### src/rtl/dram_arbiter.sv
// dram_arbiter: round-robin arbiter sharing one single-port DRAM between
// NUM_CORES cores. The DRAM has a registered output, so a read takes one
// extra cycle. Only one transaction is in flight at a time, and read data is
// broadcast to every core on ddin.
//
// Optional build macro: ARB_STATS_EN
//   Defined:   per-core saturating completion counters drive grant_cnt.
//   Undefined: no counters are built and grant_cnt reads 0.
//
// Ports:
//   CLK                   rising-edge clock (clkdiv output)
//   rst                   synchronous, active-high reset
//   mem_ctrl[4N]          per-core Mem_Ctrl: [0]=read, [1]=write, [3:2] unused
//   daddr[8N], ddout[8N]  per-core address and write data
//   acq[N]                per-core grant/complete; 0 means the core stalls
//   ddin[8]               registered read data, broadcast to all cores
//   dram_address/dram_data/dram_wren   outputs to the DRAM
//   dram_q[8]             DRAM read data
//   owner[2]              core currently or most recently served
//   busy                  FSM is outside IDLE
//   grant_cnt[8N]         per-core completed-transaction counters

// Per-core slice: request decode, stall handshake, optional stats counter.
module dram_arbiter_lane (
  input  logic       CLK,
  input  logic       rst,
  input  logic [3:0] mem_ctrl,
  input  logic       done,
  output logic       req,
  output logic       wr,
  output logic       acq,
  output logic [7:0] cnt
);
  assign req = mem_ctrl[0] | mem_ctrl[1];
  assign wr  = mem_ctrl[1];                 // write wins when both bits are set
  assign acq = ~req | done;                 // idle cores run freely

`ifdef ARB_STATS_EN
  logic lane_unused;
  assign lane_unused = ^mem_ctrl[3:2];
  always_ff @(posedge CLK) begin
    if (rst)                      cnt <= '0;
    else if (done && cnt != 8'hFF) cnt <= cnt + 8'd1;
  end
`else
  logic lane_unused;
  assign lane_unused = ^{mem_ctrl[3:2], CLK, rst, done};
  assign cnt = '0;
`endif
endmodule

module dram_arbiter #(
  parameter int NUM_CORES = 4
) (
  input  logic                   CLK,
  input  logic                   rst,
  input  logic [4*NUM_CORES-1:0] mem_ctrl,
  input  logic [8*NUM_CORES-1:0] daddr,
  input  logic [8*NUM_CORES-1:0] ddout,
  output logic [NUM_CORES-1:0]   acq,
  output logic [7:0]             ddin,
  output logic [7:0]             dram_address,
  output logic [7:0]             dram_data,
  output logic                   dram_wren,
  input  logic [7:0]             dram_q,
  output logic [1:0]             owner,
  output logic                   busy,
  output logic [8*NUM_CORES-1:0] grant_cnt
);
  typedef enum logic [1:0] {IDLE, ACCESS, WAIT, DONE} state_t;

  state_t                        state;
  logic [1:0]                    last_owner;
  logic [1:0]                    win;
  logic                          is_wr;
  logic [NUM_CORES-1:0]          req, wr, done;
  logic [NUM_CORES-1:0][7:0]     cnt;

  genvar i;
  generate
    for (i = 0; i < NUM_CORES; i++) begin : g_lane
      assign done[i] = (state == DONE) && (owner == 2'(i));
      dram_arbiter_lane u_lane (
        .CLK      (CLK),
        .rst      (rst),
        .mem_ctrl (mem_ctrl[4*i +: 4]),
        .done     (done[i]),
        .req      (req[i]),
        .wr       (wr[i]),
        .acq      (acq[i]),
        .cnt      (cnt[i])
      );
    end
  endgenerate

  assign grant_cnt = cnt;

  // Round-robin pick: scan from farthest to nearest offset after last_owner
  // so the nearest requester overwrites the others.
  always_comb begin
    win = last_owner;
    for (int k = NUM_CORES; k >= 1; k--) begin
      logic [1:0] t;
      t = 2'((int'(last_owner) + k) % NUM_CORES);
      if (req[t]) win = t;
    end
  end

  always_ff @(posedge CLK) begin
    if (rst) begin
      state        <= IDLE;
      last_owner   <= 2'(NUM_CORES - 1);
      owner        <= '0;
      is_wr        <= 1'b0;
      dram_address <= '0;
      dram_data    <= '0;
      dram_wren    <= 1'b0;
      ddin         <= '0;
      busy         <= 1'b0;
    end else begin
      case (state)
        IDLE: if (|req) begin
          // Latch everything now so the requester may drop req mid-flight.
          owner        <= win;
          dram_address <= daddr[8*win +: 8];
          dram_data    <= ddout[8*win +: 8];
          dram_wren    <= wr[win];
          is_wr        <= wr[win];
          busy         <= 1'b1;
          state        <= ACCESS;
        end
        ACCESS: begin
          dram_wren <= 1'b0;
          state     <= is_wr ? DONE : WAIT;
        end
        WAIT: begin
          ddin  <= dram_q;                  // DRAM q valid one cycle after address
          state <= DONE;
        end
        DONE: begin
          last_owner <= owner;
          busy       <= 1'b0;
          state      <= IDLE;
        end
        default: state <= IDLE;
      endcase
    end
  end
endmodule

### config.mk
export PLATFORM = ihp-sg13g2
export DESIGN_NAME = dram_arbiter
export DESIGN_NICKNAME = d
export VERILOG_FILES = /design/src/rtl/dram_arbiter.sv
export SDC_FILE = /design/constraint.sdc
export NUM_CORES = 1
export LEC_CHECK = 0
export BUFFER_PORTS_ARGS = -buffer_cell sg13g2_buf_2
export CAP_MARGIN = 20
export CORE_UTILIZATION = 40
export DETAILED_ROUTE_END_ITERATION = 12
export HOLD_SLACK_MARGIN = 0.05
export PLACE_DENSITY = 0.71
export SLEW_MARGIN = 20
export SYNTH_ARGS = -nofsm -noshare
export SYNTH_HDL_FRONTEND = slang
export SYNTH_SLANG_ARGS = --single-unit
### constraint.sdc
create_clock -name CLK -period 1.62 [get_ports CLK]
set_clock_uncertainty 0.1 [all_clocks]
set_input_delay 0.162 -clock CLK [delete_from_list [all_inputs] [get_ports CLK]]
set_output_delay 0.162 -clock CLK [all_outputs]
set_load 0.1 [all_outputs]
==> results of run 1 <==
-- area by class of cell --
cell class              instances  area share, %
clock inverters                 7          0.640
flip-flops and latches         33           27.2
inverters                       7          0.671
repair buffers                142           23.1
tie cells                      65           7.93
clock buffers                   9           2.20
multi-input cells             193           38.3
-- what timing repair did --
action / 4_1_cts / 5_1_grt
endpoints found under the hold margin: 11 / 0
endpoints found under the setup margin: 0 / 10
gates resized for setup: 0 / 2
hold buffers: 9 / 0
setup buffers: 0 / 0
-- power by group --
group	internal (mW)	total [mW]	switching (mW)
clock network	0.216	0.419	0.203
logic	0.284	0.938	0.653
registers	1.20	1.23	0.0351
total	1.70	2.59	0.891
-- routing by layer --
metal / track usage, % / vias up
Metal5: 0 / -
Metal4: 0 / 0
Metal2: 18.6 / 994
Metal3: 11.0 / 30
Metal1: - / 1239
-- flip-flops by register name (all words and copies together) (netlist names), 2 cells and up --
name	flops
owner	2
state	2
last_owner	2
dram_address	8
ddin	8
dram_data	8
-- cells in the final DEF (no fill, tap or decap), types with 2 or more instances in the layout --
cell / instances
nor3_1: 6
or2_1: 5
tielo: 32
tiehi: 33
nand2b_1: 2
mux2_1: 32
nand2_1: 22
nor2_1: 32
nand3_1: 4
nor2_2: 27
nor2b_1: 2
buf_8: 3
or3_1: 2
o21ai_1: 14
buf_1: 14
dlygate4sd3_1: 9
a221oi_1: 5
a21oi_1: 13
buf_2: 116
nor4_2: 16
buf_4: 9
nor3_2: 3
inv_1: 13
dfrbpq_1: 32
-- path summary, 6_finish.rpt --
check | depth (start not counted) | start | slack (ns) | end
setup / recovery | 8 | last_owner[0] | 0.15 | dram_data[7]
hold / removal | 4 | ddout[27] | 0.13 | dram_data[3]
setup reg to reg | 8 | last_owner[0] | 0.15 | dram_data[7]
hold reg to reg | 2 | ddin[6] | 0.20 | ddin[6]
-- logic make-up after synthesis --
group,Yosys count,share of synthesized area [%]
AND/OR/NAND/NOR,127,30.3
other,2,0.324
buffers and inverters,57,12.8
flip-flops,33,36.1
multiplexers,32,13.0
AO/OA/AOI/OAI,34,7.61
-- per-stage QoR --
stage,util (%),instances
4_1_cts,55.2,456
3_5_place_dp,52.2,431
6_report,55.2,456
5_1_grt,55.2,456
3_3_place_gp,52.2,431
2_1_floorplan,-,348
-- synth_stat cells (2+ instances only) --
cell	count	area (sq um)
or3_1	2	25.4
nor3_1	6	54.4
nor2_2	27	294
a21oi_1	13	118
buf_1	43	312
inv_1	6	32.7
buf_16	3	136
dfrbpq_1	33	1620
o21ai_1	14	127
or2_1	5	45.4
nand2b_1	2	18.1
mux2_1	32	581
nand2_1	22	160
buf_8	3	70.8
nor4_2	16	348
nor3_2	3	49.0
nand3_1	4	36.3
nor2_1	32	232
nor2b_1	2	18.1
a221oi_1	5	72.6
-- worst max-delay path, cell delays in order (launching register included) --
cell and delay (ns):
dfrbpq_2 0.23, inv_2 0.09, a221oi_1 0.17, o21ai_1 0.13, buf_8 0.11, buf_1 0.14, mux2_1 0.17, nor2_1 0.05
nor4_2 0.13
==> metrics.md, run 1 <==
| Metric | Value |
|---|---|
| Chip Height | 141 um |
| Metal4 routed WL | 132 um |
| Relative slew slack | 87.3% |
| Total CTS buffers | 9 |
| Wire length on Metal2 | roughly 5900 um |
| DRT Pass-1 Iters | 4 |
| Final setup viols | 0 |
| Area growth syn-to-layout | 32.7% |
| CTS H-tree depth | 3 |
| Std cell rows | 27 |
| Maximum clock rate | approximately 680 MHz |
| Hold Path Class | in2reg |
| Well Taps | 0 |
| CP Class | reg2reg |
| Clk buf depth | 2 |
| Synth Warn # | 1 |
| Critical Path End Type | register |
| Share of cells above drive strength 1 | roughly two fifths |
| Netlist cell types | 32 |
| Final Slew Violations | 0 |
| Mean Syn Cell Area | between 15 and 20 sq um |
| Setup slack after layout | 0.148 ns |
| CTS tree | built |
| Number of global-route vias before repair | roughly 2,400 |
| Cells after synthesis | roughly 290 |
| Avg Vias per Cell | 4.96 |
| Initial Utilization | 41.6% |
| Pwr dens | 435 mW/mm^2 |
| GRT overflow | 0 |
| FF+latch count, synth | 33 |
| Unrepaired setup endpoints after global routing | no |
| Number of port buffers | ~110 |
| Residual DRC | 0 |
| Sequential area share after synthesis | around 36% |
| Max FO, Critical Path | 8 |
| DRT Wirelength | 10,700 um |
| Dpl hpwl | 8830 um |
| Max_cap viols | 0 |
| First-pass GRT wire length | 15,900 um |
| Fin crit period | 1.47 ns |
| Period utilization | between 90% and 100% |
| Worst skew pair latency | 0.22 ns |
| GPL Wtd Cong | roughly 0.58 |
| Total Die Area | roughly 0.020 sq mm |
| # diodes | 0 |
| Top sig layer | Metal4 |
| Mapped cell area | around 0.0045 sq mm |
| Peak VDD IR | 5270 uV |
| CP Launch Type | register |
| CTS clk-pin slew, worst paths | roughly 0.040 ns |
| Final instance area | 0.00595 sq mm |
| Root buffer cell | buf_4 |
| Area taken by multi-input logic gates | 0.00228 sq mm |
| Die span in x | ~140 um |
| Hold_ws | 0.131 ns |
| DR WL/cell | around 23 um |
| Tot Pwr | between 2 and 3 mW |
| Metal3 wire length | 4670 um |
| CP required | 1.60 ns |
| Pre-CTS WS | -0.000524 ns |
| Fill cells | just over 600 |
| CORE AREA | 0.0108 sq mm |
| Top FF cell, synth | dfrbpq_1 |
| Number of routed nets with antenna violations | 0 |
| Initial antenna violation count | 0 |
| I/O pins | about 150 |
| Lkg Pwr | 335 nW |
| Worst slew pin tran | 0.317 ns |
| Setup TNS | 0 ns |
| Storage cell area | between 0.0015 and 0.002 sq mm |
| Status | completed |
| Cell Area, Placed | 0.00563 sq mm |
| Final hold violations | 0 |
| Max-fanout violation count | 0 |
| DR iter-0 viols | between 100 and 150 |
| Largest net degree at the start of global routing | 9 |
| Clk sink count | 33 |
| Nets | 541 |
| Routed vias | 2,263 |
| Critical Path AT | 1.46 ns |
| GRT Overall Usage | 7.20% |
(Power assumes the default switching activity.)
==> run 2: changes to the inputs <==
--- a/config.mk
+++ b/config.mk
@@ -11,6 +11,7 @@
 export DETAILED_ROUTE_END_ITERATION = 12
 export HOLD_SLACK_MARGIN = 0.05
 export PLACE_DENSITY = 0.71
+export RECOVER_POWER = 100
 export SLEW_MARGIN = 20
 export SYNTH_ARGS = -nofsm -noshare
 export SYNTH_HDL_FRONTEND = slang
==> metrics.md, run 2 (synthesized netlist as in run 1, its figures left out) <==
| Metric | Value |
|---|---|
| Final instance area | 0.00579 sq mm (was 0.00595 sq mm) |
| Status | completed (unchanged) |
| CORE AREA | 0.0108 sq mm (unchanged) |
| Number of port buffers | 113 (unchanged) |
| DRT Wirelength | 10,700 um (about the same) |
| Crit-path max cell delay | 0.23 ns (about the same) |
| Final Slew Violations | 0 (unchanged) |
| Placed cells | 431 (unchanged) |
| Hold Path Class | in2reg (unchanged) |
| Commonest cells after routing, fill and taps aside | buf_2 (85), buf_1 (45), tiehi (33) (was buf_2 (116), tiehi (33)) |
| Worst skew pair latency | 0.22 ns (about the same) |
| Clk buf depth | 2 (unchanged) |
| Nets | 541 (unchanged) |
| Critical Path AT | 1.47 ns (was 1.46 ns) |
| Total Die Area | 0.0198 sq mm (unchanged) |
| Max-fanout violation count | 0 (unchanged) |
| GRT overflow | 0 (unchanged) |
| Worst path cell trace | inv_2 -> a221oi_1 -> o21ai_1 -> buf_8 -> buf_1 -> mux2_1 -> nor2_1 -> nor4_2 (unchanged) |
| Worst slew pin tran | 0.440 ns (was 0.317 ns) |
| Top delay family on crit path | buffers and inverters (unchanged) |
| Lkg Pwr | 338 nW (was 335 nW) |
| Setup slack after layout | 0.133 ns (was 0.148 ns) |
| Cell Area, Placed | 0.00563 sq mm (unchanged) |
| Pwr dens | 442 mW/mm^2 (was 435 mW/mm^2) |
| CP required | 1.61 ns (was 1.60 ns) |
| I/O pins | 154 (unchanged) |
| Tot Pwr | 2.56 mW (was 2.59 mW) |
| Cell Count, Final, Fillers Out | 456 (unchanged) |
| Share of cells above drive strength 1 | 30.3% (was 39.3%) |
| Avg Vias per Cell | 4.89 (was 4.96) |
| CP Launch Type | register (unchanged) |
| Residual DRC | 0 (unchanged) |
| Max FO, Critical Path | 8 (unchanged) |
| Period utilization | 91.8% (was 90.8%) |
| Dpl hpwl | 8830 um (unchanged) |
| Number of global-route vias before repair | 2,434 (unchanged) |
| Unrepaired setup endpoints after global routing | no (unchanged) |
| Max_cap viols | 0 (unchanged) |
| Relative slew slack | 82.5% (was 87.3%) |
| Number of routed nets with antenna violations | 0 (unchanged) |
| CP Class | reg2reg (unchanged) |
| Critical Path End Type | register (unchanged) |
| First-pass GRT wire length | 15,900 um (unchanged) |
| # diodes | 0 (unchanged) |
| CTS tree | built (unchanged) |
| DRT Pass-1 Iters | 4 (unchanged) |
| Clk sink count | 33 (unchanged) |
| Hold_ws | 0.123 ns (was 0.131 ns) |
| Well Taps | 0 (unchanged) |
| Initial Utilization | 41.6% (unchanged) |
| Top flop regs | ddin (8), dram_address (8), dram_data (8) (unchanged) |
| Routed vias | 2,232 (was 2,263) |
| Pre-CTS WS | -0.000524 ns (unchanged) |
| Die span in x | 141 um (unchanged) |
| Total CTS buffers | 9 (unchanged) |
| Postcts setup bufs | 0 (unchanged) |
| Final setup viols | 0 (unchanged) |
| CTS clk-pin slew, worst paths | 0.04 ns (about the same) |
| DR WL/cell | 23.4 um (was 23.5 um) |
| Initial antenna violation count | 0 (unchanged) |
| Maximum clock rate | 673 MHz (was 680 MHz) |
| Std cell rows | 27 (unchanged) |
| Buffers & Inverters on Critical Path | 3 (unchanged) |
| DR iter-0 viols | 128 (was 115) |
| Chip Height | 141 um (unchanged) |
| Final hold violations | 0 (unchanged) |
| CTS H-tree depth | 3 (unchanged) |
| Area growth syn-to-layout | 29.1% (was 32.7%) |
| Peak VDD IR | 5380 uV (was 5270 uV) |
| GRT Overall Usage | 7.20% (unchanged) |
| Fin crit period | 1.49 ns (was 1.47 ns) |
| GPL Wtd Cong | 0.575 (unchanged) |
| Commonest non-fill, non-tap cell in the layout | buf_2 (unchanged) |
| Worst path slowest cell | dfrbpq_2 (unchanged) |
| Largest net degree at the start of global routing | 9 (unchanged) |
| Root buffer cell | buf_4 (unchanged) |
[run 2: timing repair]
action | 4_1_cts | 5_1_grt
hold endpoints to repair | 11 | 0
hold buffers | 9 | 0
endpoints found under the setup margin | 0 | 10
resized for setup | 0 | 2
[run 2: worst reg2reg max path: cells and delay by family (launching register included)]
| kind | cells | stage delay [ns] |
|---|---|---|
| compound gates | 2 | 0.31 |
| flops | 1 | 0.23 |
| simple gates | 2 | 0.19 |
| buf+inv | 3 | 0.36 |
| mux | 1 | 0.17 |
[run 2: stage by stage]
| step | util, % | setup TNS (ns) |
|---|---|---|
| after floorplan | - | 0 |
| after global placement | 52.2 | 0 |
| after detailed placement | 52.2 | -0.000524 |
| after CTS | 55.2 | 0 |
| after global routing | 53.7 | 0 |
| final | 53.7 | 0 |
[run 2: final timing paths]
| kind | end | slack, ns | cells past startpoint | startpoint |
|---|---|---|---|---|
| setup / recovery | dram_data[7] | 0.13 | 8 | last_owner[0] |
| hold / removal | dram_data[3] | 0.12 | 4 | ddout[27] |
| setup reg to reg | dram_data[7] | 0.13 | 8 | last_owner[0] |
| hold reg to reg | ddin[6] | 0.20 | 2 | ddin[6] |
[run 2: layer usage]
| layer | global-route usage, % | wire (um) |
|---|---|---|
| Metal2 | 18.6 | 5910 |
| Metal3 | 11.0 | 4660 |
| Metal4 | 0 | 98 |
| Metal5 | 0 | 0 |
[run 2: power by group]
group	internal, mW	switching (mW)
Clock	0.216	0.204
Combinational	0.259	0.645
Sequential	1.20	0.0345
[run 2: final cells by class]
class / instances / area, sq um
Clock buffer: 9 / 131
Fill cell: 637 / 4990
Inverter: 7 / 39.9
Sequential cell: 33 / 1620
Multi-Input combinational cell: 193 / 2180
Tie cell: 65 / 472
Clock inverter: 7 / 38.1
Timing Repair Buffer: 142 / 1320
